### src/rtl/seq_pkg.sv
// Shared types and instruction-field definitions for the sequencer, disassembler and trace monitor.
package seq_pkg;

  typedef enum logic [2:0] {
    FETCH     = 3'd0,
    FETCH_EXT = 3'd1,
    ISSUE     = 3'd2,
    EXEC      = 3'd3,
    HALT      = 3'd4
  } seq_state_e;

  localparam logic [1:0] CAT_IMM = 2'b00;
  localparam logic [1:0] CAT_REG = 2'b01;
  localparam logic [1:0] CAT_MEM = 2'b10;
  localparam logic [1:0] CAT_LIT = 2'b11;

  localparam logic [4:0] OP_LRLI = 5'b00010;
  localparam logic [4:0] OP_CALL = 5'b01110;

  localparam int CAT_HI = 15;
  localparam int CAT_LO = 14;
  localparam int OP_HI  = 13;
  localparam int OP_LO  = 9;
  localparam int DA_HI  = 8;
  localparam int DA_LO  = 6;
  localparam int AA_HI  = 5;
  localparam int AA_LO  = 3;
  localparam int BA_HI  = 2;
  localparam int BA_LO  = 0;

endpackage

### src/rtl/instr_seq_ctrl_if.sv
// Fetch/issue/execute bus between the sequence controller (master) and ROM + datapath (slave).
interface instr_seq_ctrl_if #(
  parameter int PC_W = 8,
  parameter int IW   = 16
);
  logic [PC_W-1:0] rom_addr;
  logic [IW-1:0]   rom_data;
  logic            issue_valid;
  logic            issue_ready;
  logic [IW-1:0]   ir;
  logic [IW-1:0]   ext_word;
  logic            ext_valid;
  logic            exec_done;
  logic            redirect_valid;
  logic [PC_W-1:0] redirect_target;
  logic            halt_req;
  logic            halted;
  logic [15:0]     instr_count;

  modport master (
    output rom_addr, issue_valid, ir, ext_word, ext_valid, halted, instr_count,
    input  rom_data, issue_ready, exec_done, redirect_valid, redirect_target, halt_req
  );

  modport slave (
    input  rom_addr, issue_valid, ir, ext_word, ext_valid, halted, instr_count,
    output rom_data, issue_ready, exec_done, redirect_valid, redirect_target, halt_req
  );
endinterface

### src/rtl/instr_len_decode.sv
// Combinational instruction-length decoder: flags words that carry a trailing extension word.
module instr_len_decode
  import seq_pkg::*;
#(
  parameter int IW = 16
) (
  input  logic [IW-1:0] i_instr,
  output logic          o_is_two_word
);
  logic [1:0] w_cat;
  logic [4:0] w_op;
  logic       w_unused_fields;

  assign w_cat = i_instr[CAT_HI:CAT_LO];
  assign w_op  = i_instr[OP_HI:OP_LO];
  // Register-address fields and any bits above 16 play no part in length.
  assign w_unused_fields = ^{i_instr[IW-1:CAT_HI], i_instr[DA_HI:BA_LO]};

  assign o_is_two_word = (w_cat == CAT_MEM) && ((w_op == OP_LRLI) || (w_op == OP_CALL));
endmodule

### src/rtl/instr_seq_ctrl.sv
// Instruction fetch/sequence controller: owns the PC, assembles 1/2-word instructions, issues, applies redirects.
// Define SEQ_PERF_CNT_EN to build the retired-instruction counter; otherwise instr_count reads 0.
module instr_seq_ctrl
  import seq_pkg::*;
#(
  parameter int              PC_W     = 8,
  parameter int              IW       = 16,
  parameter logic [PC_W-1:0] RESET_PC = '0
) (
  input logic               clk,
  input logic               rst_n,
  instr_seq_ctrl_if.master  bus
);
  seq_state_e      r_state, w_next;
  logic [PC_W-1:0] r_pc;
  logic [IW-1:0]   r_ir, r_ext;
  logic            r_ext_valid, r_issue_valid, r_halted;
  logic            w_two;

  instr_len_decode #(.IW(IW)) u_len (
    .i_instr       (bus.rom_data),
    .o_is_two_word (w_two)
  );

  always_ff @(posedge clk or negedge rst_n) begin
    if (!rst_n) r_state <= FETCH;
    else        r_state <= w_next;
  end

  always_comb begin
    w_next = r_state;
    unique case (r_state)
      FETCH:     if (bus.halt_req) w_next = HALT;
                 else              w_next = w_two ? FETCH_EXT : ISSUE;
      FETCH_EXT: w_next = ISSUE;
      ISSUE:     if (bus.issue_ready) w_next = EXEC;
      EXEC:      if (bus.exec_done) w_next = FETCH;
      HALT:      if (!bus.halt_req) w_next = FETCH;
      default:   w_next = FETCH;
    endcase
  end

  // issue_valid/halted are registered from the next state so they track ISSUE/HALT exactly.
  always_ff @(posedge clk or negedge rst_n) begin
    if (!rst_n) begin
      r_pc          <= RESET_PC;
      r_ir          <= '0;
      r_ext         <= '0;
      r_ext_valid   <= 1'b0;
      r_issue_valid <= 1'b0;
      r_halted      <= 1'b0;
    end else begin
      r_issue_valid <= (w_next == ISSUE);
      r_halted      <= (w_next == HALT);
      case (r_state)
        FETCH: if (!bus.halt_req) begin
          r_ir <= bus.rom_data;
          r_pc <= r_pc + 1'b1;
          if (!w_two) begin
            r_ext       <= '0;
            r_ext_valid <= 1'b0;
          end
        end
        FETCH_EXT: begin
          r_ext       <= bus.rom_data;
          r_ext_valid <= 1'b1;
          r_pc        <= r_pc + 1'b1;
        end
        EXEC: if (bus.exec_done && bus.redirect_valid) r_pc <= bus.redirect_target;
        default: ;
      endcase
    end
  end

  assign bus.rom_addr    = r_pc;
  assign bus.ir          = r_ir;
  assign bus.ext_word    = r_ext;
  assign bus.ext_valid   = r_ext_valid;
  assign bus.issue_valid = r_issue_valid;
  assign bus.halted      = r_halted;

`ifdef SEQ_PERF_CNT_EN
  logic [15:0] r_instr_cnt;
  logic        w_retire;

  assign w_retire = (r_state == EXEC) && bus.exec_done;

  always_ff @(posedge clk or negedge rst_n) begin
    if (!rst_n)                                   r_instr_cnt <= 16'h0000;
    else if (w_retire && (r_instr_cnt != 16'hFFFF)) r_instr_cnt <= r_instr_cnt + 16'd1;
  end

  assign bus.instr_count = r_instr_cnt;
`else
  assign bus.instr_count = 16'h0000;
`endif
endmodule

### src/flat_wrapper.sv
// flat-port wrapper written by rule: the top's interface ports become plain ports
module instr_seq_ctrl_flat import seq_pkg::*;
#(
  parameter int              PC_W     = 8,
  parameter int              IW       = 16,
  parameter logic [PC_W-1:0] RESET_PC = '0
)
  (clk, rst_n, bus_rom_addr, bus_issue_valid, bus_ir, bus_ext_word, bus_ext_valid, bus_halted, bus_instr_count, bus_rom_data, bus_issue_ready, bus_exec_done, bus_redirect_valid, bus_redirect_target, bus_halt_req);
  instr_seq_ctrl_if #(.PC_W(PC_W), .IW(IW)) bus_i ();
  input logic clk;
  input logic rst_n;
  output wire logic [$bits(bus_i.rom_addr)-1:0] bus_rom_addr;
  output wire logic [$bits(bus_i.issue_valid)-1:0] bus_issue_valid;
  output wire logic [$bits(bus_i.ir)-1:0] bus_ir;
  output wire logic [$bits(bus_i.ext_word)-1:0] bus_ext_word;
  output wire logic [$bits(bus_i.ext_valid)-1:0] bus_ext_valid;
  output wire logic [$bits(bus_i.halted)-1:0] bus_halted;
  output wire logic [$bits(bus_i.instr_count)-1:0] bus_instr_count;
  input wire logic [$bits(bus_i.rom_data)-1:0] bus_rom_data;
  input wire logic [$bits(bus_i.issue_ready)-1:0] bus_issue_ready;
  input wire logic [$bits(bus_i.exec_done)-1:0] bus_exec_done;
  input wire logic [$bits(bus_i.redirect_valid)-1:0] bus_redirect_valid;
  input wire logic [$bits(bus_i.redirect_target)-1:0] bus_redirect_target;
  input wire logic [$bits(bus_i.halt_req)-1:0] bus_halt_req;
  assign bus_rom_addr = bus_i.rom_addr;
  assign bus_issue_valid = bus_i.issue_valid;
  assign bus_ir = bus_i.ir;
  assign bus_ext_word = bus_i.ext_word;
  assign bus_ext_valid = bus_i.ext_valid;
  assign bus_halted = bus_i.halted;
  assign bus_instr_count = bus_i.instr_count;
  assign bus_i.rom_data = bus_rom_data;
  assign bus_i.issue_ready = bus_issue_ready;
  assign bus_i.exec_done = bus_exec_done;
  assign bus_i.redirect_valid = bus_redirect_valid;
  assign bus_i.redirect_target = bus_redirect_target;
  assign bus_i.halt_req = bus_halt_req;
  instr_seq_ctrl #(.PC_W(PC_W), .IW(IW), .RESET_PC(RESET_PC)) u_core (.clk(clk), .rst_n(rst_n), .bus(bus_i));
endmodule
### config.mk
export PLATFORM = ihp-sg13g2
export DESIGN_NAME = instr_seq_ctrl_flat
export DESIGN_NICKNAME = d
export VERILOG_FILES = /design/src/rtl/seq_pkg.sv /design/src/rtl/instr_seq_ctrl_if.sv /design/src/rtl/instr_len_decode.sv /design/src/rtl/instr_seq_ctrl.sv /design/src/flat_wrapper.sv
export SDC_FILE = /design/constraint.sdc
export NUM_CORES = 1
export LEC_CHECK = 0
export ABC_AREA = 0
export BUFFER_PORTS_ARGS = -buffer_cell sg13g2_buf_2
export CAP_MARGIN = 0
export CORE_ASPECT_RATIO = 1.25
export CORE_MARGIN = 20
export CORE_UTILIZATION = 40
export CTS_BUF_LIST = sg13g2_buf_8
export CTS_CLUSTER_DIAMETER = 40
export DETAILED_ROUTE_END_ITERATION = 6
export PLACE_DENSITY = 0.81
export SLEW_MARGIN = 0
export SYNTH_ARGS = -nofsm -noshare
export SYNTH_HDL_FRONTEND = slang
export SYNTH_HIERARCHICAL = 1
export SYNTH_SLANG_ARGS = --single-unit
### constraint.sdc
create_clock -name clk -period 1 [get_ports clk]
set_input_delay 0.1 -clock clk [delete_from_list [all_inputs] [get_ports clk]]
set_output_delay 0.1 -clock clk [all_outputs]
set_load 0.01 [all_outputs]
### ihp-sg13g2_excerpts/config.mk
# Excerpt of ihp-sg13g2/config.mk
# The design's config.mk overrides what is set with ?=.
export DONT_USE_CELLS += \
sg13g2_lgcp_1 \
sg13g2_sighold \
sg13g2_slgcp_1 \
sg13g2_dfrbp_2
export CORE_MARGIN ?= 17.5
export PLACE_DENSITY ?= 0.65
export MIN_ROUTING_LAYER    ?= Metal2
export MAX_ROUTING_LAYER    ?= Metal5
### ihp-sg13g2_excerpts/tech.lef
# Excerpt of ihp-sg13g2/lef/sg13g2_tech.lef
LAYER Metal2
  TYPE ROUTING ;
  DIRECTION VERTICAL ;
  PITCH 0.48 ;
  WIDTH 0.20 ;
END Metal2
LAYER Metal3
  TYPE ROUTING ;
  DIRECTION HORIZONTAL ;
  PITCH 0.42 ;
  WIDTH 0.20 ;
END Metal3
LAYER Metal4
  TYPE ROUTING ;
  DIRECTION VERTICAL ;
  PITCH 0.48 ;
  WIDTH 0.20 ;
END Metal4
LAYER Metal5
  TYPE ROUTING ;
  DIRECTION HORIZONTAL ;
  PITCH 0.42 ;
  WIDTH 0.20 ;
END Metal5
# Excerpt of ihp-sg13g2/lef/sg13g2_stdcell.lef
SITE CoreSite
  CLASS CORE ;
  SIZE 0.48 BY 3.78 ;
END CoreSite
### ihp-sg13g2_excerpts/setRC.tcl
# Excerpt of ihp-sg13g2/setRC.tcl
# Resistance in kohm and capacitance in pF, per um of wire. Final timing uses extracted values instead.
set_layer_rc -layer Metal2 -resistance 2.53519E-03 -capacitance 1.69121E-04
set_layer_rc -layer Metal3 -resistance 1.54329E-03 -capacitance 1.82832E-04
set_layer_rc -layer Metal4 -resistance 6.31424E-04 -capacitance 1.66454E-04
set_layer_rc -layer Metal5 -resistance 6.84051E-04 -capacitance 8.57431E-05
set_wire_rc -signal -resistance 2.07259E-03 -capacitance 1.73072E-04
set_wire_rc -clock -resistance 2.48603E-03 -capacitance 1.44812E-04
### ihp-sg13g2_excerpts/cells.lib
/* An excerpt, not the whole library; the values are those that the flow read. Cells: for some kinds
   of gate, the type with the most total area after synthesis (run 1). It also covers part of the
   worst setup path after layout (run 1). Delay tables are given for some arcs of that path. Other
   cells, attributes and tables are omitted. */
/* ihp-sg13g2/lib/sg13g2_stdcell_typ_1p20V_25C.lib */
library (sg13g2_stdcell_typ_1p20V_25C) {
  delay_model : table_lookup;
  capacitive_load_unit (1,pf);
  leakage_power_unit : "1pW";
  time_unit : "1ns";
  voltage_unit : "1V";
  nom_temperature : 25;
  nom_voltage : 1.2;
  operating_conditions (sg13g2_stdcell_typ_1p20V_25C) {
    process : 1;
    temperature : 25;
    voltage : 1.2;
  }
  lu_table_template (TIMING_DELAY_7x7ds1) {
    variable_1 : input_net_transition;
    variable_2 : total_output_net_capacitance;
  }
  cell (sg13g2_a22oi_1) {
    area : 10.8486;
    cell_leakage_power : 138.865;
    pin (Y) {
      direction : "output";
      function : "!((A1*A2)+(B1*B2))";
    }
    pin (A1) {
      direction : "input";
      capacitance : 0.00310361;
    }
    pin (A2) {
      direction : "input";
      capacitance : 0.00309569;
    }
    pin (B1) {
      direction : "input";
      capacitance : 0.00303787;
    }
    pin (B2) {
      direction : "input";
      capacitance : 0.00301539;
    }
  }
  cell (sg13g2_buf_1) {
    area : 7.2576;
    pin (X) {
      direction : "output";
      function : "A";
      timing () {
        related_pin : "A";
        timing_sense : positive_unate;
        timing_type : combinational;
        cell_fall (TIMING_DELAY_7x7ds1) {
          index_1 ("0.0186, 0.0966, 0.174, 0.3294, 0.6408, 1.263, 2.5074");
          index_2 ("0.001, 0.0234, 0.039, 0.0648, 0.108, 0.18, 0.3");
          values ( \
            "0.0526983, 0.107891, 0.142774, 0.200168, 0.296146, 0.455843, 0.722237", \
            "0.0854813, 0.142136, 0.177085, 0.234525, 0.330515, 0.491617, 0.756459", \
            "0.105421, 0.163464, 0.198522, 0.256115, 0.352066, 0.511884, 0.778005", \
            "0.132725, 0.194589, 0.229552, 0.287209, 0.383192, 0.54323, 0.809102", \
            "0.16867, 0.237272, 0.27227, 0.32979, 0.425438, 0.585066, 0.851331", \
            "0.212305, 0.292907, 0.329177, 0.387075, 0.482603, 0.641712, 0.908017", \
            "0.262584, 0.362418, 0.402889, 0.463657, 0.559591, 0.719389, 0.985341" \
          );
        }
      }
    }
    pin (A) {
      direction : "input";
      capacitance : 0.00226339;
    }
  }
  cell (sg13g2_dfrbpq_1) {
    area : 48.9888;
    cell_leakage_power : 510.516;
    pin (Q) {
      direction : "output";
      function : "IQ";
    }
    pin (CLK) {
      direction : "input";
      capacitance : 0.00276968;
    }
    pin (D) {
      direction : "input";
      capacitance : 0.00141962;
    }
    pin (RESET_B) {
      direction : "input";
      capacitance : 0.00508666;
    }
    ff (IQ,IQN) {
      clear : "RESET_B'";
      clocked_on : "CLK";
      next_state : "D";
    }
  }
  cell (sg13g2_mux2_1) {
    area : 18.144;
    cell_leakage_power : 246.339;
    pin (X) {
      direction : "output";
      function : "(!S*A0)+(S*A1)";
    }
    pin (A0) {
      direction : "input";
      capacitance : 0.00278055;
    }
    pin (A1) {
      direction : "input";
      capacitance : 0.00288461;
    }
    pin (S) {
      direction : "input";
      capacitance : 0.00505031;
    }
  }
  cell (sg13g2_nor4_2) {
    area : 21.7728;
    pin (Y) {
      direction : "output";
      function : "!(A+B+C+D)";
      timing () {
        related_pin : "C";
        timing_sense : negative_unate;
        timing_type : combinational;
        cell_rise (TIMING_DELAY_7x7ds1) {
          index_1 ("0.0186, 0.0966, 0.174, 0.3294, 0.6408, 1.263, 2.5074");
          index_2 ("0.001, 0.0468, 0.078, 0.1296, 0.216, 0.36, 0.6");
          values ( \
            "0.0914896, 0.366506, 0.550948, 0.855455, 1.36546, 2.2153, 3.6316", \
            "0.115165, 0.392629, 0.577629, 0.883228, 1.39341, 2.24354, 3.6603", \
            "0.13108, 0.416917, 0.602156, 0.908036, 1.41844, 2.26848, 3.6865", \
            "0.153907, 0.466131, 0.653109, 0.959166, 1.47017, 2.32141, 3.73868", \
            "0.184139, 0.555214, 0.753106, 1.06475, 1.57717, 2.42881, 3.84633", \
            "0.230443, 0.693614, 0.92144, 1.25852, 1.78741, 2.64101, 4.05772", \
            "0.308915, 0.898428, 1.17894, 1.57503, 2.16212, 3.05847, 4.48963" \
          );
        }
      }
    }
    pin (A) {
      direction : "input";
      capacitance : 0.00575888;
    }
    pin (B) {
      direction : "input";
      capacitance : 0.00571716;
    }
    pin (C) {
      direction : "input";
      capacitance : 0.00567206;
    }
    pin (D) {
      direction : "input";
      capacitance : 0.00553397;
    }
  }
}
### Cells and area after synthesis (run 1), for the excerpt's cell types

Instances and area
* dfrbpq_1: number 45, area of all instances 2204.5 um2
* a22oi_1: number 21, area of all instances 227.8 um2
* mux2_1: number 12, area of all instances 217.7 um2
* buf_1: number 20, area of all instances 145.2 um2
* nor4_2: number 1, area of all instances 21.8 um2
* other types (25): number 96, area of all instances 952.6 um2
* all cells: number 195, area of all instances 3769.5 um2

### Worst setup path after layout (run 1), arc by arc

Extracted parasitics: loads include the wires, and delays are computed at the effective capacitance, not at the whole load.

* path kind: register to register
* launch clock arrival: 0.1701 ns

Arc by arc
* dfrbpq_2: timing arc CLK to Q, edges rise to fall, wire delay to the input 0.0000 ns, input transition 0.0289 ns, fanout 5, load 0.0269 pF, cell delay 0.2067 ns, arrival at the output 0.3768 ns
* buf_1: timing arc A to X, edges fall to fall, wire delay to the input 0.0004 ns, input transition 0.0538 ns, fanout 2, load 0.0100 pF, cell delay 0.0899 ns, arrival at the output 0.4672 ns
* nor4_2: timing arc C to Y, edges fall to rise, wire delay to the input 0.0001 ns, input transition 0.0404 ns, fanout 2, load 0.0093 pF, cell delay 0.1483 ns, arrival at the output 0.6155 ns
* buf_2: timing arc A to X, edges rise to rise, wire delay to the input 0.0001 ns, input transition 0.1377 ns, fanout 2, load 0.0152 pF, cell delay 0.1287 ns, arrival at the output 0.7443 ns
* buf_8: timing arc A to X, edges rise to rise, wire delay to the input 0.0001 ns, input transition 0.0453 ns, fanout 8, load 0.0602 pF, cell delay 0.0917 ns, arrival at the output 0.8361 ns
* mux2_2: timing arc S to X, edges rise to fall, wire delay to the input 0.0010 ns, input transition 0.0425 ns, fanout 1, load 0.0035 pF, cell delay 0.1744 ns, arrival at the output 1.0115 ns

* data arrival time: 1.0116 ns
* data required time: 1.0539 ns
* slack: 0.0423 ns

==> impl_metrics.py, run 1 <==
metrics = {
    "worst_setup_path": {
        "critPathKind": "register to register",
        "start_kind": "register",
        "critPathArrivalTime_ps": 1010,
        "cp_top_family": "buffers and inverters",
        "crit_buf_inv": 3,
        "startpoint": "u_core/bus.halted$_DFF_PN0_",
        "path_max_fanout": 8,
        "cp_slowest_stage_delay_ps": 210,
        "end_kind": "register",
        "crit_chain": "buf_1 > nor4_2 > buf_2 > buf_8 > mux2_2",
        "worstPathRequired_ps": 1050,
        "r2r-start": "u_core/bus.halted$_DFF_PN0_",
        "crit_slowest_cell": "dfrbpq_2",
    },
    "sta": {
        "grt_setup_unrepaired": "no",
        "slew-limit-headroom_pct": 90.2,
        "worst_pin_slew_ps": 245,
        "drv_fanout": 0,
        "layout_setup_ws_ps": 42.3,
        "clock.fmax_mhz": 1040,
        "maxSlewViolCount": 0,
        "final-hold-violation-count": 0,
        "period_needed_ps": 958,
        "fin_skew_ps": 3.02,
        "post-route-period-util_pct": 95.8,
        "setup_viol": 0,
    },
    "clock_tree": {
        "worstSkewPairLatency_ps": 170,
        "clock_sinks": 45,
        "clockBufferDepth": 2,
        "htree_levels": 3,
        "numCtsBuffers": 9,
        "tritoncts": "done",
        "cts-root-buf": "buf_8",
        "clkTransAtPathRegs_ps": 30,
    },
    "drt": {
        "postRouteWirelength_um": 8450,
        "wl_per_cell_um": 27.1,
        "drt_iter0_markers": 73,
        "avgViaCountPerCell": 5.52,
        "post-route-drc-count": 0,
        "vias": 1722,
        "final_antenna_net_count": 0,
        "firstDrtPassIters": 4,
    },
    "cells_and_area": {
        "finalInstanceArea_sq_mm": 0.00495,
        "final_layout_size_suffix_gt1_share_pct": 34.9,
        "antenna_cells": 0,
        "final-seq-area_sq_mm": 0.00221,
        "fin_nets": 337,
        "multi_input_area_sq_mm": 0.00121,
        "synthToLayoutAreaGrowth_pct": 31.3,
        "layout.cells.non_filler": 312,
        "fillers": 518,
        "final_core_util_pct": 54.1,
    },
    "synthesis": {
        "seq_area_frac_synth_pct": 58.5,
        "syn_inst": 195,
        "synth.top_cell.area_share_pct": 58.5,
        "synth.area.top_cells": "dfrbpq_1, a22oi_1, mux2_1",
        "yosysWarnings": 5,
        "netlist_area_sq_mm": 0.00377,
        "synth_area_per_cell_sq_um": 19.3,
        "synth_top_cell_by_area": "dfrbpq_1",
        "synth_seq_cells": 45,
        "synth_top_flop_cell": "dfrbpq_1",
        "ys_types": 30,
    },
    "hold_path": {
        "hold_start": "bus_rom_data[4]",
        "hp-class": "input pin to register",
    },
    "floorplanning": {
        "num_rows": 28,
        "die_h_um": 149,
        "core_region_area_sq_mm": 0.00914,
        "fp.dieArea_sq_mm": 0.0188,
        "die_w_um": 127,
        "start_util_pct": 41.2,
        "taps": 0,
        "io_pins": 89,
    },
    "status": {
        "status": "complete, no violations",
    },
    "placement": {
        "hpwl_um": 6790,
        "postPlaceCellArea_sq_mm": 0.00466,
        "io_buffers": 72,
        "gp_congestion": 0.560,
        "dp_slack_ps": -99.2,
        "dp.cells": 294,
    },
    "global_route": {
        "grt_pass1_vias": 1776,
        "antenna_found_initial": 0,
        "grt.total_usage_pct": 6.25,
        "grt_pass1_wl_um": 12500,
        "gr-total-overflow": 0,
        "grt_max_degree": 9,
    },
    "run": {
        "drv_cap": 0,
    },
    "pwr": {
        "power_density_mw_per_mm2": 1510,
        "leakage_nw": 295,
        "max-vdd-ir-drop_uv": 9470,
        "power_mw": 7.45,
    },
}
## Yosys cell counts (2+ instances only)
cell and number:
nand2b_1 4, buf_8 2, and2_1 6, a22oi_1 21, buf_2 3, mux2_1 12
o21ai_1 10, nand2_1 4, nor2b_1 3, or2_1 3, and4_1 2, nand3_1 2
nor2_1 4, nand4_1 4, a21o_1 8, mux2_2 7, inv_1 24, buf_1 20
dfrbpq_1 45
## through the flow
| stage | setup TNS, ps | hold slack, ps |
|---|---|---|
| final | 0 | 113 |
| after detailed placement | -994 | 287 |
| after global placement | -521 | 277 |
| after global routing | 0 | 114 |
| after CTS | 0 | 103 |
| after floorplan | -340 | 197 |
## path summary, 6_finish.rpt
check                                                endpoint  slack [ps]  cells past startpoint
min reg2reg                       u_core/bus.halted$_DFF_PN0_         300                      1
min in group asynchronous  u_core/bus.rom_addr[0]$_DFFE_PN0P_         190                      1
max                              u_core/bus.ir[2]$_DFFE_PN0P_          40                      5
max reg2reg                      u_core/bus.ir[2]$_DFFE_PN0P_          40                      5
max in group asynchronous    u_core/bus.issue_valid$_DFF_PN0_         490                      2
min                        u_core/bus.ext_word[4]$_DFFE_PN0P_         110                      3
## cell families (layout without fill, tap and decap cells)
group | Yosys count | count (layout) | share of synthesized area [%]
compound gates | 41 | 41 | 11.8
mux | 19 | 19 | 9.48
xor+xnor | 1 | 1 | 0.385
other cells | 1 | 16 | 0.193
buf+inv | 49 | 151 | 9.29
flops | 45 | 45 | 58.5
simple gates | 39 | 39 | 10.4
## cell type report
class                           instances  share of cell area (%)
Timing Repair Buffer                  111                    20.7
Sequential cell                        45                    44.7
Tie cell                               16                    2.35
Inverter                               24                    2.64
Clock buffer                            9                    4.29
Multi-Input combinational cell        100                    24.5
Clock inverter                          7                   0.770
## placed cells by master, fill, tap and decap left out, types with 2 or more instances in the layout
cell type / synthesis / routed
a21o_1: 8 / 8
a22oi_1: 21 / 21
and2_1: 6 / 5
and4_1: 2 / 2
buf_1: 20 / 27
buf_2: 3 / 78
buf_4: 0 / 2
buf_8: 2 / 13
dfrbpq_1: 45 / 41
dfrbpq_2: 0 / 4
inv_1: 24 / 31
mux2_1: 12 / 12
mux2_2: 7 / 7
nand2_1: 4 / 4
nand2b_1: 4 / 4
nand3_1: 2 / 2
nand4_1: 4 / 4
nor2_1: 4 / 3
nor2b_1: 3 / 3
o21ai_1: 10 / 10
or2_1: 3 / 3
tielo: 1 / 16
## power by group
group	internal [mW]	switching [mW]	total (mW)
clock network	0.682	0.458	1.14
registers	3.62	0.350	3.97
logic	1.25	1.09	2.34
total	5.55	1.90	7.45
## tightest hold or removal path: stages
cell and delay [ps]:
buf_2 60, a22oi_1 60, inv_1 30
## sequential cells by signal (all words and copies together), names as in the netlist
| name | flops |
|---|---|
| u_core/bus.ir | 16 |
| u_core/r_state | 2 |
| u_core/bus.ext_valid | 1 |
| u_core/bus.rom_addr | 8 |
| u_core/bus.issue_valid | 1 |
| u_core/bus.halted | 1 |
| u_core/bus.ext_word | 16 |
## layer usage
metal   vias up  wire length [um]  track usage (%)
Metal5        -                 0                0
Metal4        0               106                0
Metal2      783              4650             16.5
Metal1      905                 -                -
Metal3       34              3690             9.37
## repair_timing
item,CTS,global route
hold buffers,0,0
endpoints found under the setup margin,1,17
setup buffers,1,1
gates resized for setup,2,7
pin swaps,1,2
Power figures use the tool's default switching activity.
==> run 2, diff against run 1 <==
--- a/config.mk
+++ b/config.mk
@@ -8,13 +8,15 @@
 export ABC_AREA = 0
 export BUFFER_PORTS_ARGS = -buffer_cell sg13g2_buf_2
 export CAP_MARGIN = 0
+export CELL_PAD_IN_SITES_DETAIL_PLACEMENT = 0
+export CELL_PAD_IN_SITES_GLOBAL_PLACEMENT = 2
 export CORE_ASPECT_RATIO = 1.25
 export CORE_MARGIN = 20
-export CORE_UTILIZATION = 40
+export CORE_UTILIZATION = 29
 export CTS_BUF_LIST = sg13g2_buf_8
 export CTS_CLUSTER_DIAMETER = 40
 export DETAILED_ROUTE_END_ITERATION = 6
-export PLACE_DENSITY = 0.81
+export PLACE_DENSITY = 0.89
 export SLEW_MARGIN = 0
 export SYNTH_ARGS = -nofsm -noshare
 export SYNTH_HDL_FRONTEND = slang
==> run 2 against run 1 <==
Against the previous run:
- die area is 26% higher
- final area is 1.2% higher
- fmax increased by 0.97%
- final cell count grew 0.64%
- utilization decreased by 15 points
- power rose by 0.99%
- wire length decreased by 1.5%
- sequential share of layout area decreased by 0.55 points
- clock power is essentially flat
- largest cell class unchanged
- via count fell by 1.9%
==> impl_metrics.py, run 2 (synthesized netlist as in run 1, its figures left out) <==
metrics = {
    "clock_tree": {
        "cts_hold_buffers": 0,
        "clock_sinks": 45,
        "cts-root-buf": "buf_8",
        "worstSkewPairLatency_ps": 170,
        "numCtsBuffers": 9,
        "htree_levels": 3,
        "clkTransAtPathRegs_ps": 30,
        "tritoncts": "done",
        "clockBufferDepth": 2,
    },
    "drt": {
        "post-route-drc-count": 0,
        "avgViaCountPerCell": 5.38,
        "postRouteWirelength_um": 8320,
        "firstDrtPassIters": 4,
        "vias": 1690,
        "wl_per_cell_um": 26.5,
        "drt_iter0_markers": 79,
        "final_antenna_net_count": 0,
    },
    "floorplanning": {
        "core_region_area_sq_mm": 0.0127,
        "die_h_um": 167,
        "start_util_pct": 29.7,
        "die_w_um": 142,
        "num_rows": 33,
        "taps": 0,
        "fp.dieArea_sq_mm": 0.0238,
        "io_pins": 89,
    },
    "run": {
        "drv_cap": 0,
    },
    "cells_and_area": {
        "synthToLayoutAreaGrowth_pct": 32.8,
        "fin_nets": 339,
        "final_core_util_pct": 39.5,
        "finalInstanceArea_sq_mm": 0.00501,
        "final_common_cell": "buf_2",
        "final_layout_size_suffix_gt1_share_pct": 35.4,
        "final_cell_mix": "buf_2, dfrbpq_1, inv_1",
        "antenna_cells": 0,
    },
    "global_route": {
        "grt_pass1_wl_um": 12300,
        "grt_max_degree": 9,
        "gr-total-overflow": 0,
        "grt.total_usage_pct": 4.80,
        "grt_pass1_vias": 1818,
        "antenna_found_initial": 0,
    },
    "sta": {
        "fin_setup_tns_ps": 0,
        "clock.fmax_mhz": 1050,
        "period_needed_ps": 948,
        "worst_pin_slew_ps": 211,
        "post-route-period-util_pct": 94.8,
        "maxSlewViolCount": 0,
        "setup_viol": 0,
        "layout_setup_ws_ps": 51.6,
        "final-hold-violation-count": 0,
        "fin_skew_ps": 2.56,
        "grt_setup_unrepaired": "no",
        "drv_fanout": 0,
        "slew-limit-headroom_pct": 91.6,
    },
    "pwr": {
        "power_density_mw_per_mm2": 1500,
        "leakage_nw": 508,
        "max-vdd-ir-drop_uv": 15600,
        "power_mw": 7.52,
    },
    "worst_setup_path": {
        "crit_slowest_cell": "dfrbpq_1",
        "cp_slowest_stage_delay_ps": 220,
        "critPathKind": "register to register",
        "critPathArrivalTime_ps": 990,
        "start_kind": "register",
        "crit_chain": "and3_1 > nand4_1 > a21o_1 > a22oi_1",
        "cp_top_family": "simple AND/OR/NAND/NOR gates",
        "worstPathRequired_ps": 1040,
        "path_max_fanout": 5,
        "crit_buf_inv": 0,
        "end_kind": "register",
    },
    "placement": {
        "postPlaceCellArea_sq_mm": 0.00472,
        "hpwl_um": 6810,
        "io_buffers": 72,
        "gp_congestion": 0.555,
        "dp_slack_ps": -17.9,
    },
    "status": {
        "status": "complete, no violations",
    },
    "hold_path": {
        "hp-class": "input pin to async pin",
    },
}
[run 2: cell types whose count changed in the layout (fill, tap and decap cells not counted)]
cell	previous run	this run
buf_8	13	15
dfrbpq_1	41	42
buf_4	2	4
buf_1	27	26
buf_2	78	77
dfrbpq_2	4	3
[run 2: per-stage QoR]
| stage | hold WS [ps] | instances |
|---|---|---|
| floorplan | 197 | 210 |
| global placement | 278 | 295 |
| detailed placement | 280 | 295 |
| CTS | 97.9 | 311 |
| global route | 91.2 | 314 |
| finish | 106 | 314 |
[run 2: what timing repair did]
item,CTS,global route
resized for setup,0,4
hold endpoints to repair,0,0
setup endpoints to repair,0,16
setup buffers,0,3
[run 2: cell type report]
class | count | area (sq um)
repair buffers | 113 | 1090
multi-input cells | 100 | 1210
fillers | 814 | 7690
tie cells | 16 | 116
flip-flops and latches | 45 | 2210
clock inverters | 7 | 38.1
inverters | 24 | 131
clock buffers | 9 | 212
[run 2: layer usage]
layer / track usage (%) / vias up / wire length, um
Metal5: 0 / - / 0
Metal4: 0 / 0 / 66
Metal3: 8.21 / 22 / 3850
Metal2: 11.3 / 757 / 4400
Metal1: - / 911 / -
[run 2: worst paths after layout]
kind                                                     from                            endpoint  slack, ps  cells after the start
min in group clk                              bus_rom_data[8]  u_core/bus.ext_word[8]$_DFFE_PN0P_        120                      3
max reg2reg                u_core/bus.rom_addr[0]$_DFFE_PN0P_  u_core/bus.rom_addr[6]$_DFFE_PN0P_         50                      4
min reg2reg                       u_core/r_state[1]$_DFF_PN0_         u_core/bus.halted$_DFF_PN0_        300                      1
max in group asynchronous                               rst_n  u_core/bus.ext_word[2]$_DFFE_PN0P_        540                      3
min                                                     rst_n       u_core/bus.ir[11]$_DFFE_PN0P_        110                      1
max                        u_core/bus.rom_addr[0]$_DFFE_PN0P_  u_core/bus.rom_addr[6]$_DFFE_PN0P_         50                      4
[run 2: worst register-to-register path: cells and delay by family, from the launching register on]
kind,cells,stage delay (ps)
flip-flops,1,220
AND/OR/NAND/NOR,2,360
AO/OA/AOI/OAI,2,250
[run 2: where the power goes]
group | total [mW] | switching [mW] | internal (mW)
sequential | 3.96 | 0.344 | 3.62
combinational | 2.42 | 1.08 | 1.34
clock | 1.14 | 0.458 | 0.682
==> run 3, diff against run 2 <==
--- a/config.mk
+++ b/config.mk
@@ -17,6 +17,7 @@
 export CTS_CLUSTER_DIAMETER = 40
 export DETAILED_ROUTE_END_ITERATION = 6
 export PLACE_DENSITY = 0.89
+export RECOVER_POWER = 50
 export SLEW_MARGIN = 0
 export SYNTH_ARGS = -nofsm -noshare
 export SYNTH_HDL_FRONTEND = slang
==> run 3 against run 2 <==
Against the previous run:
- clock-buffer cell count is the same
- clock skew about the same
- clock power about the same
- combinational power is 3% lower
- highest routed layer unchanged
- via count hardly changed
==> impl_metrics.py, run 3 (synthesized netlist as in run 1, its figures left out) <==
metrics = {
    "worst_setup_path": {
        "path_max_fanout": 5,
        "end_kind": "register",
        "critPathKind": "register to register",
        "critPathArrivalTime_ps": 990,
        "start_kind": "register",
        "worstPathRequired_ps": 1040,
    },
    "cells_and_area": {
        "fin_nets": 339,
        "final_layout_size_suffix_gt1_share_pct": 28.3,
        "antenna_cells": 0,
        "final_cell_mix": "buf_2, buf_1, dfrbpq_1",
        "final_common_cell": "buf_2",
        "layout.cells.non_filler": 314,
        "synthToLayoutAreaGrowth_pct": 31.4,
    },
    "global_route": {
        "gr-total-overflow": 0,
        "grt_pass1_vias": 1818,
        "antenna_found_initial": 0,
        "grt_max_degree": 9,
        "grt_pass1_wl_um": 12300,
        "grt.total_usage_pct": 4.80,
    },
    "sta": {
        "final-hold-violation-count": 0,
        "maxSlewViolCount": 0,
        "grt_setup_unrepaired": "no",
        "drv_fanout": 0,
        "period_needed_ps": 949,
        "slew-limit-headroom_pct": 90.9,
        "post-route-period-util_pct": 94.9,
        "fin_skew_ps": 2.81,
        "whs_ps": 102,
        "clock.fmax_mhz": 1050,
        "layout_setup_ws_ps": 50.9,
        "setup_viol": 0,
        "worst_pin_slew_ps": 229,
    },
    "drt": {
        "postRouteWirelength_um": 8330,
        "firstDrtPassIters": 4,
        "drt_iter0_markers": 78,
        "metal3_length_um": 3890,
        "avgViaCountPerCell": 5.39,
        "wl_metal2_um": 4340,
        "routed.top_layer": "Metal4",
        "post-route-drc-count": 0,
        "wl_metal4_um": 105,
        "vias": 1691,
        "wl_per_cell_um": 26.5,
        "final_antenna_net_count": 0,
    },
    "placement": {
        "gp_congestion": 0.555,
        "dp.cells": 295,
        "hpwl_um": 6810,
        "dp_slack_ps": -17.9,
        "io_buffers": 72,
    },
    "pwr": {
        "power_mw": 7.44,
        "power_density_mw_per_mm2": 1500,
        "power_frac_seq_pct": 53.2,
        "max-vdd-ir-drop_uv": 15600,
        "p_comb_share_pct": 31.4,
        "swShare_pct": 25.2,
        "clkPwrFrac_pct": 15.4,
        "intPower_mw": 5.57,
        "leakage_nw": 508,
        "switching_power_mw": 1.88,
    },
    "floorplanning": {
        "start_util_pct": 29.7,
        "fp.dieArea_sq_mm": 0.0238,
        "taps": 0,
        "die_h_um": 167,
        "die_w_um": 142,
        "core_region_area_sq_mm": 0.0127,
        "io_pins": 89,
        "num_rows": 33,
    },
    "clock_tree": {
        "cts-root-buf": "buf_8",
        "tritoncts": "done",
        "htree_levels": 3,
        "clkTransAtPathRegs_ps": 30,
        "clock_sinks": 45,
        "numCtsBuffers": 9,
        "worstSkewPairLatency_ps": 170,
        "clockBufferDepth": 2,
    },
    "run": {
        "drv_cap": 0,
    },
    "hold_path": {
        "hp-class": "input pin to async pin",
    },
    "status": {
        "status": "complete, no violations",
    },
}
run 3: metrics by stage:
step | TNS [ps] | cell area, sq um | utilization (%)
after CTS | 0 | 4970 | 39.2
after global placement | -3.97 | 4720 | 37.2
after floorplan | -340 | 3880 | -
after global routing | 0 | 4950 | 39.0
after detailed placement | -111 | 4720 | 37.2
final | 0 | 4950 | 39.0
run 3: metal layers:
layer,up-vias,global-route usage (%)
Metal1,911,-
Metal3,23,8.21
Metal5,-,0
Metal2,757,11.3
Metal4,0,0
run 3: worst max-delay path, cell delays in order, from the launching register on:
cell	delay [ps]
dfrbpq_1	220
and3_1	150
nand4_1	210
a21o_1	170
a22oi_1	80
run 3: power groups by stage:
stage / combinational (mW) / sequential (mW) / clock, mW
after global routing: 2.57 / 4.05 / 1.24
final: 2.34 / 3.96 / 1.14
after CTS: 2.43 / 3.98 / 1.17
after global placement: 2.39 / 3.99 / 0
after detailed placement: 2.41 / 4.00 / 0
after floorplan: 1.12 / 4.08 / 0
run 3: path summary, 6_finish.rpt:
check / endpoint / depth (start not counted) / slack, ps / from
worst min register to register: u_core/bus.halted$_DFF_PN0_ / 1 / 300 / u_core/r_state[1]$_DFF_PN0_
min in group clk: u_core/bus.ext_word[8]$_DFFE_PN0P_ / 3 / 120 / bus_rom_data[8]
worst max-delay path: u_core/bus.rom_addr[6]$_DFFE_PN0P_ / 4 / 50 / u_core/bus.rom_addr[0]$_DFFE_PN0P_
worst max register to register: u_core/bus.rom_addr[6]$_DFFE_PN0P_ / 4 / 50 / u_core/bus.rom_addr[0]$_DFFE_PN0P_
max in group asynchronous: u_core/bus.rom_addr[3]$_DFFE_PN0P_ / 3 / 360 / rst_n
worst min-delay path: u_core/bus.ir[11]$_DFFE_PN0P_ / 1 / 100 / rst_n
run 3: timing repair:
action	4_1_cts	5_1_grt
setup buffers	0	3
setup endpoints to repair	0	16
gates resized for setup	0	4
hold buffers	0	0
run 3: layout make-up:
| class | count | area (sq um) |
|---|---|---|
| clock buffer | 9 | 212 |
| fill | 825 | 7740 |
| multi-input combinational | 100 | 1210 |
| clock inverter | 7 | 38.1 |
| inverter | 24 | 131 |
| timing repair buffer | 113 | 1030 |
| tie | 16 | 116 |
| sequential | 45 | 2210 |
